--- config.mk ---
export PLATFORM = asap7
export DESIGN_NAME = ex_mem_stage
export DESIGN_NICKNAME = d
export VERILOG_FILES = /design/src/rtl/ex_mem_stage.sv
export SDC_FILE = /design/constraint.sdc
export NUM_CORES = 1
export LEC_CHECK = 0
export ABC_AREA = 1
export BUFFER_PORTS_ARGS = -buffer_cell BUFx2_ASAP7_75t_R
export CAP_MARGIN = 40
export CORE_MARGIN = 2.5
export CORE_UTILIZATION = 50
export CORNER = TC
export CTS_CLUSTER_SIZE = 16
export DETAILED_ROUTE_END_ITERATION = 7
export MAX_ROUTING_LAYER = M5
export PLACE_DENSITY = 0.84
export SLEW_MARGIN = 20
export SYNTH_ARGS = -nofsm -noshare
export SYNTH_HDL_FRONTEND = slang
export SYNTH_SLANG_ARGS = --single-unit
--- constraint.sdc ---
# times in ps, capacitances in fF
create_clock -name clk -period 1260 [get_ports clk]
set_input_delay 189 -clock clk [delete_from_list [all_inputs] [get_ports clk]]
set_output_delay 189 -clock clk [all_outputs]
set_load 5 [all_outputs]
--- src/rtl/ex_mem_stage.sv ---
// ============================================================================
// Module   : ex_mem_stage
// Purpose  : Execute stage with operand forwarding, plus the EX/MEM register.
// Revision : 1.0  initial release
// ============================================================================
`default_nettype none

module ex_mem_stage #(
   parameter int DW = 8,
   parameter int AW = 3
) (
   input  logic          clk,
   input  logic          rst,
   input  logic          flush,
   input  logic          stall,
   input  logic          WBregwr,
   input  logic          WBregomem,
   input  logic          MEMwr,
   input  logic          MEMread,
   input  logic          EXalusrc,
   input  logic [2:0]    EXaluctrl,
   input  logic          REGdst,
   input  logic [DW-1:0] readDATA1,
   input  logic [DW-1:0] readDATA2,
   input  logic [DW-1:0] constant,
   input  logic [AW-1:0] writeREG2,
   input  logic [AW-1:0] writeREG3,
   input  logic [AW-1:0] ID_EX_readREG1,
   input  logic [AW-1:0] ID_EX_readREG2,
   input  logic          MEM_WB_regwr,
   input  logic [AW-1:0] MEM_WB_writeREG,
   input  logic [DW-1:0] MEM_WB_data,
   output logic          EX_MEM_WBregwr,
   output logic          EX_MEM_WBregomem,
   output logic          EX_MEM_MEMwr,
   output logic          EX_MEM_MEMread,
   output logic [DW-1:0] EX_MEM_aluout,
   output logic [DW-1:0] EX_MEM_storedata,
   output logic [AW-1:0] EX_MEM_writeREG,
   output logic          EX_MEM_zero,
   output logic          EX_MEM_ovf,
   output logic [1:0]    fwdA,
   output logic [1:0]    fwdB
);

   localparam logic [2:0] c_ALU_ADD  = 3'b000;
   localparam logic [2:0] c_ALU_SUB  = 3'b001;
   localparam logic [2:0] c_ALU_AND  = 3'b010;
   localparam logic [2:0] c_ALU_OR   = 3'b011;
   localparam logic [2:0] c_ALU_SLT  = 3'b100;
   localparam logic [2:0] c_ALU_XOR  = 3'b101;
   localparam logic [2:0] c_ALU_NOR  = 3'b110;

   localparam logic [1:0] c_FWD_NONE = 2'b00;
   localparam logic [1:0] c_FWD_WB   = 2'b01;
   localparam logic [1:0] c_FWD_MEM  = 2'b10;

   logic          r_wbregwr;
   logic          r_wbregomem;
   logic          r_memwr;
   logic          r_memread;
   logic [DW-1:0] r_aluout;
   logic [DW-1:0] r_storedata;
   logic [AW-1:0] r_writereg;
   logic          r_zero;
   logic          r_ovf;

   logic [1:0]    w_fwd_a;
   logic [1:0]    w_fwd_b;
   logic [DW-1:0] w_opa;
   logic [DW-1:0] w_fwdb_val;
   logic [DW-1:0] w_opb;
   logic [DW-1:0] w_sum;
   logic [DW-1:0] w_diff;
   logic [DW-1:0] w_result;
   logic          w_ovf;
   logic          w_lt;
   logic [AW-1:0] w_dest;

   // Loads in EX/MEM are excluded: their data does not exist until MEM completes.
   function automatic logic [1:0] fwd_sel(
      input logic          rst_i,
      input logic [AW-1:0] src,
      input logic          em_wr,
      input logic          em_mem,
      input logic [AW-1:0] em_reg,
      input logic          wb_wr,
      input logic [AW-1:0] wb_reg
   );
      logic [1:0] sel;
      sel = c_FWD_NONE;
      if (rst_i)
         sel = c_FWD_NONE;
      else if (em_wr && !em_mem && (em_reg != '0) && (em_reg == src))
         sel = c_FWD_MEM;
      else if (wb_wr && (wb_reg != '0) && (wb_reg == src))
         sel = c_FWD_WB;
      return sel;
   endfunction

   always_comb begin
      w_fwd_a = fwd_sel(rst, ID_EX_readREG1, r_wbregwr, r_wbregomem, r_writereg,
                        MEM_WB_regwr, MEM_WB_writeREG);
      w_fwd_b = fwd_sel(rst, ID_EX_readREG2, r_wbregwr, r_wbregomem, r_writereg,
                        MEM_WB_regwr, MEM_WB_writeREG);
   end

   always_comb begin
      case (w_fwd_a)
         c_FWD_MEM: w_opa = r_aluout;
         c_FWD_WB:  w_opa = MEM_WB_data;
         default:   w_opa = readDATA1;
      endcase
      case (w_fwd_b)
         c_FWD_MEM: w_fwdb_val = r_aluout;
         c_FWD_WB:  w_fwdb_val = MEM_WB_data;
         default:   w_fwdb_val = readDATA2;
      endcase
      w_opb  = EXalusrc ? constant : w_fwdb_val;
      w_dest = REGdst ? writeREG3 : writeREG2;
   end

   always_comb begin
      w_sum  = w_opa + w_opb;
      w_diff = w_opa - w_opb;
      w_lt   = ($signed(w_opa) < $signed(w_opb));
      w_ovf  = 1'b0;
      case (EXaluctrl)
         c_ALU_ADD: begin
            w_result = w_sum;
            w_ovf    = (w_opa[DW-1] == w_opb[DW-1]) && (w_sum[DW-1] != w_opa[DW-1]);
         end
         c_ALU_SUB: begin
            w_result = w_diff;
            w_ovf    = (w_opa[DW-1] != w_opb[DW-1]) && (w_diff[DW-1] != w_opa[DW-1]);
         end
         c_ALU_AND: w_result = w_opa & w_opb;
         c_ALU_OR:  w_result = w_opa | w_opb;
         c_ALU_SLT: w_result = {{(DW-1){1'b0}}, w_lt};
         c_ALU_XOR: w_result = w_opa ^ w_opb;
         c_ALU_NOR: w_result = ~(w_opa | w_opb);
         default:   w_result = w_opb;
      endcase
   end

   // Flush kills only the side-effecting controls and flags; datapath still loads.
   always_ff @(posedge clk or posedge rst) begin
      if (rst) begin
         r_wbregwr   <= 1'b0;
         r_wbregomem <= 1'b0;
         r_memwr     <= 1'b0;
         r_memread   <= 1'b0;
         r_aluout    <= '0;
         r_storedata <= '0;
         r_writereg  <= '0;
         r_zero      <= 1'b0;
         r_ovf       <= 1'b0;
      end else if (flush) begin
         r_wbregwr   <= 1'b0;
         r_wbregomem <= 1'b0;
         r_memwr     <= 1'b0;
         r_memread   <= 1'b0;
         r_aluout    <= w_result;
         r_storedata <= w_fwdb_val;
         r_writereg  <= w_dest;
         r_zero      <= 1'b0;
         r_ovf       <= 1'b0;
      end else if (!stall) begin
         r_wbregwr   <= WBregwr;
         r_wbregomem <= WBregomem;
         r_memwr     <= MEMwr;
         r_memread   <= MEMread;
         r_aluout    <= w_result;
         r_storedata <= w_fwdb_val;
         r_writereg  <= w_dest;
         r_zero      <= (w_result == '0);
         r_ovf       <= w_ovf;
      end
   end

   assign EX_MEM_WBregwr   = r_wbregwr;
   assign EX_MEM_WBregomem = r_wbregomem;
   assign EX_MEM_MEMwr     = r_memwr;
   assign EX_MEM_MEMread   = r_memread;
   assign EX_MEM_aluout    = r_aluout;
   assign EX_MEM_storedata = r_storedata;
   assign EX_MEM_writeREG  = r_writereg;
   assign EX_MEM_zero      = r_zero;
   assign EX_MEM_ovf       = r_ovf;
   assign fwdA             = w_fwd_a;
   assign fwdB             = w_fwd_b;

endmodule

`default_nettype wire

Word-level counts from Yosys, hierarchy flattened
Cells that the tools add are included.
Widths: inputs -> output; s select.
Storage, ports and cells
  output and inout port bits: 29
  word-level logic and storage cells: 79
  input bits: 61
  flip-flop bits (word level): 25
Cells by class
  reduce and logical (&&, ||, !) cells: 14
  mux-type cells: 30
  bitwise logic cells: 4
  equal/unequal tests: 19
  $add $sub $neg: 2
  magnitude comparators: 1
Operators by type and width (number)
  $pmux 8 s7: 1
  $mux 8: 5
  $pmux 8 s2: 2
  $mux 1: 14
  $eq 3x3->1: 4
  $eq 3x3->1 const B: 3
  $logic_and 1x1->1: 9
  $mux 3: 3
  $add 8x8->8: 1
  $and 8x8->8: 1
  $logic_not 8->1: 1
  $lt 8x8->1: 1
  $mux 2: 4
  $not 8->8: 1
  $or 8x8->8: 1
  $sub 8x8->8: 1
  $xor 8x8->8: 1
  $eq 3x2->1 const B: 2
  $reduce_bool 3->1: 2
  $eq 2x1->1 const B: 2
  $eq 2x2->1 const B: 2
  $eq 3x1->1 const B: 1
  $logic_not 3->1: 1
  $ne 1x1->1: 3
  4 further kinds: 4

Longest topological paths before layout
Gate-level depths: netlist (run 1).
  depth after elaboration: 15
  mapped depth: 23
  gate-level depth less buffers: 23

Least setup slack after synthesis (run 1)
No wires, ideal clock.
  path kind: input -> register
  from: input rst
  to: register r_zero (netlist: EX_MEM_zero)
  slack: 589.0 ps
  stages: 23
  setup time: 24.0 ps
  buffers on the path: 1
  required time: 1236.0 ps
  data arrival time: 647.0 ps
  path through: BUFx3 -> INVx5 -> OAI21x1 -> NOR2x1 -> NAND3x2 -> NOR2x2 -> NAND2x1 -> NAND2x1 -> OAI21x1 -> AOI21x1 -> FAx1 -> INVx1 -> AOI21x1 -> OAI21x1 -> INVx1 -> NAND2x1 -> AOI21x1 -> NAND2x1 -> NOR2x1 -> NAND2x1 -> NOR2x1 -> NAND3x1 -> OAI21x1
On the way
  word-level cells in the longest chain between the ends: 10
  elaborated cells on any way between the ends: 20
  classes of those cells: add/sub (2); order compare (1); eq/ne (4); mux (8); bitwise (4); reduce/logical (1)
RTL lines
  start: declaration: RTL line 13  | input logic rst,
  $mux 2 *: RTL line 92  | if (rst_i)
  net fwdB[0]: RTL line 43  | output logic [1:0] fwdB
  $eq 2x1->1 or $eq 2x2->1 (tied branches): RTL line 114  | case (w_fwd_b)
  $pmux 8 s2 *: RTL line 114
  $mux 8 *: RTL line 119  | w_opb = EXalusrc ? constant : w_fwdb_val;
  branches (longest 2 deep; another with $sub 8x8->8)
  $pmux 8 s7 *: RTL line 128  | case (EXaluctrl)
  $logic_not 8->1 *: RTL line 176  | r_zero <= (w_result == '0);
  $mux 1 *: RTL line 168  | end else if (!stall) begin
  $mux 1 *: RTL line 158  | end else if (flush) begin
  end signal: assignment: RTL line 176
  end: declaration: RTL line 65  | logic r_zero;
Mark *: on every way through the listed nets, which the timed path passes. The select of a mux whose other input is x is not followed.
A chain may end at the register's enable or synchronous reset.

Worst setup path in the final report (run 1)
  from: input ID_EX_readREG2[0]
  to: register r_zero (netlist: EX_MEM_zero)
On the way
  word-level cells in the longest chain between the ends: 14
  elaborated cells on any way between the ends: 22
  classes of those cells: add/sub (2); order compare (1); eq/ne (4); mux (8); bitwise (4); reduce/logical (3)
RTL lines
  start: declaration: RTL line 29  | input logic [AW-1:0] ID_EX_readREG2,
  $eq 3x3->1: RTL line 96  | else if (wb_wr && (wb_reg != '0) && (wb_reg == src))
  $logic_and 1x1->1: RTL line 96
  $mux 1: RTL line 96
  $mux 2 *: RTL line 94  | else if (em_wr && !em_mem && (em_reg != '0) && (em_reg == src))
  $mux 2 *: RTL line 92
  $eq 2x1->1 or $eq 2x2->1 (tied branches): RTL line 114
  $pmux 8 s2 *: RTL line 114
  $mux 8 *: RTL line 119
  branches (longest 2 deep; another with $sub 8x8->8)
  $pmux 8 s7 *: RTL line 128
  $logic_not 8->1 *: RTL line 176
  $mux 1 *: RTL line 168
  $mux 1 *: RTL line 158
Mark *: on every way between the ends. The select of a mux whose other input is x is not followed.

==> results of run 1 <==
## area by class of cell
cell class                      instances  share of cell area, %
Sequential cell                        25                  13.66
Inverter                              111                  7.353
Multi-Input combinational cell        398                  64.14
Timing Repair Buffer                   89                  9.349
Clock buffer                            3                 0.4412
Tap cell                               80                  3.361
Clock inverter                          1                 0.1261
Tie cell                               25                  1.576
## per-layer routing
| metal | vias up | track usage [%] | part of all wire, % |
|---|---|---|---|
| M5 | 0 | 2.811 | 6.4 |
| M6 | 0 | - | 0 |
| M3 | 322 | 14.49 | 49 |
| M4 | 68 | 1.517 | 9.8 |
| M2 | 2606 | 14.95 | 35 |
| M1 | 1912 | - | - |
| M7 | - | - | 0 |
## power by group through the flow
stage               Sequential [W]  Combinational, W   Clock, W
finish                   0.0000229         0.0000646  0.0000128
global route             0.0000230         0.0000674  0.0000133
CTS                      0.0000229         0.0000646  0.0000127
detailed placement       0.0000235         0.0000645          0
global placement         0.0000234         0.0000636          0
floorplan                0.0000233         0.0000526          0
## sequential cells by signal (all words and copies together) (netlist names)
name              flops
EX_MEM_aluout         8
EX_MEM_storedata      8
EX_MEM_writeREG       3
EX_MEM_MEMread        1
EX_MEM_MEMwr          1
EX_MEM_WBregomem      1
EX_MEM_WBregwr        1
EX_MEM_ovf            1
EX_MEM_zero           1
## critical path: stages
cell and delay (ps):
BUFx2 21, XNOR2x2 43, NOR3x1 80, NOR2x2 45, NAND2x1 23, NAND2x1 15, OAI21x1 25, AOI21x1 28
FAx1 46, INVx1 35, AOI21x1 23, OAI21x1 15, INVx1 14, NAND2x1 11, AOI21x1 14, NAND2x1 14
NOR2x1 14, NAND2x1 11, NOR2x1 14, NAND3x1 11, OAI21x1 13
## stage by stage
stage	std cells	hold WS [ps]	utilization, %	power (W)
finish	732	66.60	58.62	0.0001003
global route	732	69.03	58.62	0.0001037
CTS	732	67.83	58.62	0.0001003
detailed placement	728	68.80	58.29	0.00008796
global placement	728	68.38	58.29	0.00008703
floorplan	572	83.83	-	0.00007592
## layout by cell type (no fill, tap or decap), types with 6 or more instances in the layout
master	netlist	final
AND2x2	16	16
AND3x1	15	15
AO21x1	25	25
AO22x1	6	6
AOI21x1	40	40
BUFx2	6	89
DFFASRHQNx1	25	25
INVx1	101	101
NAND2x1	75	75
NAND2x2	9	9
NAND3x1	21	21
NOR2x1	60	60
NOR2x2	11	11
NOR3x1	16	16
OA21x2	18	18
OAI21x1	42	42
OR3x1	8	8
TIEHIx1	1	25
XOR2x2	11	11
## worst min path at each step
stage	start	slack, ps	end	depth (start not counted)
finish	EX_MEM_MEMwr$_DFFE_PP0P_	67	EX_MEM_MEMwr$_DFFE_PP0P_	2
detailed placement	EX_MEM_MEMread$_DFFE_PP0P_	69	EX_MEM_MEMread$_DFFE_PP0P_	2
global route	EX_MEM_MEMwr$_DFFE_PP0P_	69	EX_MEM_MEMwr$_DFFE_PP0P_	2
floorplan	EX_MEM_WBregomem$_DFFE_PP0P_	84	EX_MEM_WBregomem$_DFFE_PP0P_	2
CTS	EX_MEM_MEMwr$_DFFE_PP0P_	68	EX_MEM_MEMwr$_DFFE_PP0P_	2
global placement	EX_MEM_MEMwr$_DFFE_PP0P_	68	EX_MEM_MEMwr$_DFFE_PP0P_	2
## cells by family after synthesis
| family | share of synthesized area, % |
|---|---|
| other cells | 0.07205 |
| xor+xnor | 4.827 |
| flops | 15.61 |
| buf+inv | 11.00 |
| fa+ha+maj | 0.5524 |
| compound gates | 25.67 |
| simple gates | 42.27 |
## synth_stat cells, types with 2 or more instances
cell type / number
AND2x2: 16
NAND3x1: 21
NAND3x2: 4
OA21x2: 18
BUFx2: 6
INVx2: 5
NOR2x2: 11
BUFx12f: 2
AO21x1: 25
AO22x1: 6
BUFx3: 2
OR2x2: 2
XOR2x1: 3
NAND2x2: 9
XOR2x2: 11
NOR3x1: 16
BUFx6f: 3
OR3x1: 8
OAI21x1: 42
NOR2x1: 60
AOI22x1: 4
XNOR2x2: 4
AOI21x1: 40
AND3x1: 15
NAND2x1: 75
INVx1: 101
INVx3: 4
DFFASRHQNx1: 25
==> flow_summary.ini, run 1 <==
[detailed_routing]
drtIter0Drc = 66
routed_wl_um = 1538
firstDrtPassIters = 4
wl_m3_um = 752
drt_drc_violations_left = 0
via_count = 4908
via_per_inst = 6.705
avgRoutedWirePerCell_um = 2.101
wl_m2_um = 534
drt.antenna.violating_nets = 0
wl_m4_um = 151

[status]
status = completed

[sta]
slew_headroom_pct = 40.79
drv_slew = 0
worst_slack_ps = 586.9
period_minus_slack_ps = 673.1
tightest_slew_ps = 189.5
fin_crit_sh_pct = 53.42
setup_violations = 0
finClkSkew_ps = 4.346
rsz0062_at_grt = false
clock.fmax_ghz = 1.486
tns_ps = 0
finalHoldViolCount = 0

[layout]
synthToLayoutAreaGrowth_pct = 14.31
stdcell_area_sq_um = 69.40
seq_area_sq_um = 9.477
multi_input_area_sq_um = 44.51
diodes = 0
layout-drive-gt1-share_pct = 27.76
nNetsFinal = 715
fillers = 654

[synth]
ys_ff_latch = 25
yosys-top-cells-area = DFFASRHQNx1 (16%), NAND2x1 (11%), NOR2x1 (8.6%)
ys_seq_area_share_pct = 15.61
post_synth.cell_area_avg_sq_um = 0.1108
synth_area_sq_um = 60.71
synth.largest_area_cell = DFFASRHQNx1
synthArstFlopShare_pct = 100.0
synth_cells = 548
yosysWarnings = 1
synth_flop_cell = DFFASRHQNx1
ys_types = 38
synth_top_area_share_pct = 15.61

[worst_setup_path]
rr_startpoint = EX_MEM_writeREG[1]$_DFFE_PP0P_
cp.required_ps = 1300
cp_max_fo = 12
rr_worst_depth = 21
r2r_slack_ps = 645
crit_path_start_kind = primary input
end_kind = flop
arrival_ps = 713
rr_endpoint = EX_MEM_zero$_DFFE_PP0P_
worstSetupStartpoint = ID_EX_readREG2[0]
path_class = in2reg
worstSetupEndpoint = EX_MEM_zero$_DFFE_PP0P_

[clock_network]
hold_buffers = 0
path_clk_slew_ps = 31
cts_max_level = 1
insertion_delay_ps = 57
clockRootBuffer = BUFx4
cts_resized = 0
numCtsBuffers = 3
cts.path.max_buffers = 2
clock_sinks = 25
post_cts.repair.setup_buffers = 0
cts_tree = done

[floorplanning]
start_util_pct = 51.28
io_pins = 90
design.die.area_sq_um = 256.6
row_count = 40
die_h_um = 16.02
core-area_sq_um = 118.4
die_width_um = 16.02

[hold_path]
hold_path_class = reg2reg

[global_route]
grt_pass1_vias = 4613
grt_overflow_total = 0
grt_pass1_wl_um = 2387
grt_usage_pct = 9.095
grt_max_degree = 35

[pwr]
p_sw_w = 0.00005105
power_frac_comb_pct = 64.4
p_clk_share_pct = 12.7
leakage_nw = 48.26
peakVddDrop_uv = 946.4
switching_share_pct = 50.88
p_seq_share_pct = 22.8
intPower_w = 0.00004923
powerDensity_mw_per_mm2 = 1446

[job]
maxCapViolations = 0

[place]
numPortBuffers = 89
gp_congestion = 0.6660
dpl_cell_area_sq_um = 69.01
hpwl_um = 1345
post-place-ws_ps = 528.0
(Power assumes the default switching activity.)
==> inputs of run 2 (changes only) <==
==> constraint.sdc (replaced) <==
# times in ps, capacitances in fF
create_clock -name clk -period 690 [get_ports clk]
set_input_delay 103.5 -clock clk [delete_from_list [all_inputs] [get_ports clk]]
set_output_delay 103.5 -clock clk [all_outputs]
set_load 5 [all_outputs]
==> run 2 against run 1 <==
  * Count of clock-buffer cells in the layout rose by 1
  * Utilization grew 0.32 points
  * Setup slack got worse by 470 ps
  * Cell count grew 0.41%
  * Die area unchanged
  * Sequential power grew 83%
  * First-iteration DRC count rose by 7.6%
  * Largest cell class unchanged
==> flow_summary.ini, run 2 (same netlist as run 1, synthesis figures left out) <==
[status]
status = completed

[layout]
nNetsFinal = 718
final_common_cell = INVx1
diodes = 0
layout_common_cells = INVx1 (101), BUFx2 (89), NAND2x1 (75), NOR2x1 (60), OAI21x1 (42)
final_core_util_pct = 58.94
synthToLayoutAreaGrowth_pct = 14.94
layout-drive-gt1-share_pct = 28.09

[clock_network]
cts_tree = done
numCtsBuffers = 3
cts_max_level = 1
path_clk_slew_ps = 31
clock_sinks = 25
cts.path.max_buffers = 2
cts_resized = 0
clockRootBuffer = BUFx4
post_cts.repair.setup_buffers = 0
hold_buffers = 0
insertion_delay_ps = 57

[floorplanning]
row_count = 40
core-area_sq_um = 118.4
die_h_um = 16.02
io_pins = 90
start_util_pct = 51.28
die_width_um = 16.02
design.die.area_sq_um = 256.6

[worst_setup_path]
rr_worst_depth = 21
arrival_ps = 618
crit_path_start_kind = flop
cp_max_fo = 8
r2r_slack_ps = 112
path_class = reg2reg
rr_endpoint = EX_MEM_zero$_DFFE_PP0P_
cp.required_ps = 731
rr_startpoint = EX_MEM_writeREG[1]$_DFFE_PP0P_
end_kind = flop

[pwr]
leakage_nw = 48.95
switching_share_pct = 49.20
peakVddDrop_uv = 1654
p_clk_share_pct = 14.9
intPower_w = 0.00009545
p_sw_w = 0.00009248
power_frac_comb_pct = 62.8
p_seq_share_pct = 22.3
powerDensity_mw_per_mm2 = 2694

[sta]
whs_ps = 63.13
rsz0062_at_grt = false
slew_headroom_pct = 39.44
tightest_slew_ps = 193.8
setup_violations = 0
period_minus_slack_ps = 577.7
tns_ps = 0
finClkSkew_ps = 5.292
drv_slew = 0
finalHoldViolCount = 0
clock.fmax_ghz = 1.731
fin_crit_sh_pct = 83.73

[global_route]
grt_max_degree = 26
grt_overflow_total = 0
grt_pass1_wl_um = 2392
grt_usage_pct = 9.071
grt_pass1_vias = 4630

[detailed_routing]
drt_drc_violations_left = 0
via_per_inst = 6.654
routed_wl_um = 1523
wl_m2_um = 524
via_count = 4891
avgRoutedWirePerCell_um = 2.072
wl_m4_um = 147
firstDrtPassIters = 4
wl_m3_um = 757
drt.antenna.violating_nets = 0
drtIter0Drc = 71

[place]
numPortBuffers = 89
gp_congestion = 0.6524
hpwl_um = 1335

[hold_path]
hold_path_class = in2async

[job]
maxCapViolations = 0
## run 2: cell count changes in the layout (fill, tap and decap cells not counted)
cell and delta:
BUFx3 +3, BUFx10 +1, INVx4 -1
## run 2: power by group through the flow
stage               clock [W]  combinational [W]  sequential [W]
global route        0.0000290           0.000123       0.0000422
global placement            0           0.000116       0.0000428
floorplan                   0          0.0000961       0.0000425
CTS                 0.0000282           0.000118       0.0000419
detailed placement          0           0.000118       0.0000430
finish              0.0000280           0.000118       0.0000419
## run 2: metal layers
layer | track usage, % | up-vias | share of wire (%)
M1 | - | 1918 | -
M2 | 14.69 | 2607 | 34
M3 | 14.71 | 300 | 50
M4 | 1.486 | 66 | 9.7
M5 | 2.734 | 0 | 6.1
M6 | - | 0 | 0
M7 | - | - | 0
## run 2: through the flow
| step | cell area, sq um | total power [W] | cells | setup slack [ps] |
|---|---|---|---|---|
| floorplan | 61.76 | 0.0001386 | 572 | 104.5 |
| global placement | 69.27 | 0.0001591 | 731 | 87.19 |
| detailed placement | 69.27 | 0.0001606 | 731 | 76.76 |
| CTS | 69.78 | 0.0001881 | 735 | 112.4 |
| global route | 69.78 | 0.0001943 | 735 | 91.02 |
| finish | 69.78 | 0.0001880 | 735 | 112.3 |
## run 2: critical path: stages (launching register included)
cell and delay [ps]:
DFFASRHQNx1 83, NAND2x1 22, OAI21x1 28, NOR3x1 63, NOR2x2 38, NAND2x1 21, NAND2x1 14, OAI21x1 26
AOI21x1 27, FAx1 47, INVx1 35, AOI21x1 22, OAI21x1 15, INVx1 14, NAND2x1 11, AOI21x1 14
NAND2x1 14, NOR2x1 14, NAND2x1 11, NOR2x1 14, NAND3x1 12, OAI21x1 13
## run 2: worst max path at each step
stage                                         from                       to  slack (ps)  cells past startpoint
finish              EX_MEM_writeREG[1]$_DFFE_PP0P_  EX_MEM_zero$_DFFE_PP0P_         112                     21
global route        EX_MEM_writeREG[1]$_DFFE_PP0P_  EX_MEM_zero$_DFFE_PP0P_          91                     21
CTS                 EX_MEM_writeREG[1]$_DFFE_PP0P_  EX_MEM_zero$_DFFE_PP0P_         112                     21
detailed placement               ID_EX_readREG2[0]  EX_MEM_zero$_DFFE_PP0P_          77                     21
global placement                 ID_EX_readREG2[0]  EX_MEM_zero$_DFFE_PP0P_          87                     21
floorplan                                      rst  EX_MEM_zero$_DFFE_PP0P_         105                     23
## run 2: layout make-up
class / count / area (sq um)
Tap cell: 80 / 2.333
Sequential cell: 25 / 9.477
Timing Repair Buffer: 92 / 6.751
Tie cell: 25 / 1.094
Inverter: 111 / 5.103
Multi-Input combinational cell: 398 / 44.51
Fill cell: 627 / 48.61
Clock buffer: 4 / 0.5103
==> inputs of run 3 (changes only) <==
==> constraint.sdc (replaced) <==
# times in ps, capacitances in fF
create_clock -name clk -period 550 [get_ports clk]
set_input_delay 82.5 -clock clk [delete_from_list [all_inputs] [get_ports clk]]
set_output_delay 82.5 -clock clk [all_outputs]
set_load 5 [all_outputs]
==> run 3 against run 2 <==
  * Utilization grew 2.3 points
  * Clock power rose by 3%
  * Sequential power increased by 25%
  * Maximum frequency is 8.8% higher
  * Highest routed layer unchanged
  * Routed wire length rose by 6.8%
  * Combinational power grew 31%
  * Cell count grew 3.7%
  * Largest power group unchanged
  * Critical path type unchanged
  * Final area up 4.0%
  * Non-clock buffer count grew 26
  * Hold slack worse by 21 ps
  * Critical path depth is 3 lower
  * Largest cell class unchanged
  * Power rose by 25%
==> flow_summary.ini, run 3 (same netlist as run 1, synthesis figures left out) <==
[status]
status = completed

[layout]
diodes = 0
layout_common_cells = INVx1 (101), BUFx2 (89), NAND2x1 (74), NOR2x1 (59), OAI21x1 (42)
layout-drive-gt1-share_pct = 31.38
final_common_cell = INVx1
stdcell_area_sq_um = 72.55
synthToLayoutAreaGrowth_pct = 19.50
nNetsFinal = 745

[worst_setup_path]
path_class = reg2reg
cp.required_ps = 592
arrival_ps = 573
cp_max_fo = 6
r2r_slack_ps = 19
crit_path_start_kind = flop
end_kind = flop

[floorplanning]
start_util_pct = 51.28
row_count = 40
core-area_sq_um = 118.4
io_pins = 90
design.die.area_sq_um = 256.6
die_width_um = 16.02
die_h_um = 16.02

[sta]
tns_ps = 0
finClkSkew_ps = 5.013
finalHoldViolCount = 0
slew_headroom_pct = 64.50
setup_violations = 0
period_minus_slack_ps = 530.9
clock.fmax_ghz = 1.884
worst_slack_ps = 19.14
fin_crit_sh_pct = 96.52
tightest_slew_ps = 113.6
drv_slew = 0
whs_ps = 42.36

[detailed_routing]
avgRoutedWirePerCell_um = 2.135
wl_m4_um = 154
wl_m3_um = 824
drt.antenna.violating_nets = 0
via_count = 5153
drt_drc_violations_left = 0
via_per_inst = 6.762
firstDrtPassIters = 4
wl_m2_um = 559
highest-signal-layer = M5
drtIter0Drc = 81
routed_wl_um = 1627

[job]
maxCapViolations = 0

[place]
dpl_cell_area_sq_um = 70.95
post-place-ws_ps = -3.019
gp_congestion = 0.6474
hpwl_um = 1403
numPortBuffers = 89

[global_route]
grt_pass1_vias = 4789
grt_pass1_wl_um = 2500
grt_max_degree = 34
grt_usage_pct = 9.452
grt_overflow_total = 0

[clock_network]
numCtsBuffers = 3
cts_max_level = 1
clockRootBuffer = BUFx4
path_clk_slew_ps = 31
cts.path.max_buffers = 2
clock_sinks = 25
hold_buffers = 0
cts_tree = done
insertion_delay_ps = 57

[hold_path]
hold_path_class = in2reg

[pwr]
power_w = 0.0002358
powerDensity_mw_per_mm2 = 3251
peakVddDrop_uv = 2054
leakage_nw = 53.86
==> run 3: cell count changes in the layout (fill, tap and decap cells not counted), sizes merged <==
| cell | change |
|---|---|
| BUF | +25 |
| INV | +1 |
| NOR2 | +1 |
==> run 3: metal layers <==
metal | vias up | global-route usage (%)
M1 | 1971 | -
M2 | 2781 | 15.50
M3 | 342 | 15.63
M4 | 59 | 1.411
M5 | 0 | 2.368
M6 | 0 | -
M7 | - | -
==> run 3: report_power, final <==
group          leakage, nW  internal, W  switching [W]
Clock                0.460    0.0000109      0.0000180
Sequential            4.24    0.0000486     0.00000373
Combinational         49.2    0.0000571      0.0000975
==> run 3: final cells by class <==
type	count	area (sq um)
multi-input combinational	399	44.91
tie	25	1.094
sequential	25	9.477
clock inverter	1	0.08748
fill	622	45.84
tap	80	2.333
clock buffer	3	0.3062
timing repair buffer	118	9.200
inverter	111	5.147
==> run 3: worst paths after layout <==
kind	start	end	cells after the start
max	EX_MEM_writeREG[1]$_DFFE_PP0P_	EX_MEM_aluout[7]$_DFFE_PP0P_	18
max reg2reg	EX_MEM_writeREG[1]$_DFFE_PP0P_	EX_MEM_aluout[7]$_DFFE_PP0P_	18
min reg2reg	EX_MEM_MEMread$_DFFE_PP0P_	EX_MEM_MEMread$_DFFE_PP0P_	2
min in group asynchronous	rst	EX_MEM_aluout[3]$_DFFE_PP0P_	3
max in group asynchronous	rst	EX_MEM_aluout[4]$_DFFE_PP0P_	3
min	MEMread	EX_MEM_MEMread$_DFFE_PP0P_	2
==> run 3: stage by stage <==
stage          util (%)  instances
2_1_floorplan         -        572
3_3_place_gp      59.93        749
3_5_place_dp      59.93        749
4_1_cts           60.26        753
5_1_grt           61.28        762
6_report          61.28        762
==> run 3: repair_timing <==
item / in CTS / in global routing
resized for setup: 0 / 4
setup endpoints to repair: 0 / 4
setup buffers: 0 / 8
==> run 3: worst max-delay path: stages (launching register included) <==
cell	delay, ps
DFFASRHQNx1	83
XOR2x1	37
NAND2x1	26
INVx1	26
NAND2x2	20
AOI21x1	24
BUFx3	29
NOR2x2	11
OAI21x1	23
NAND3x2	36
NAND2x2	26
OAI21x1	29
AOI21x1	18
OR2x2	32
NAND2x2	18
NAND2x2	15
AND2x4	21
OAI21x1	17
AO21x2	23
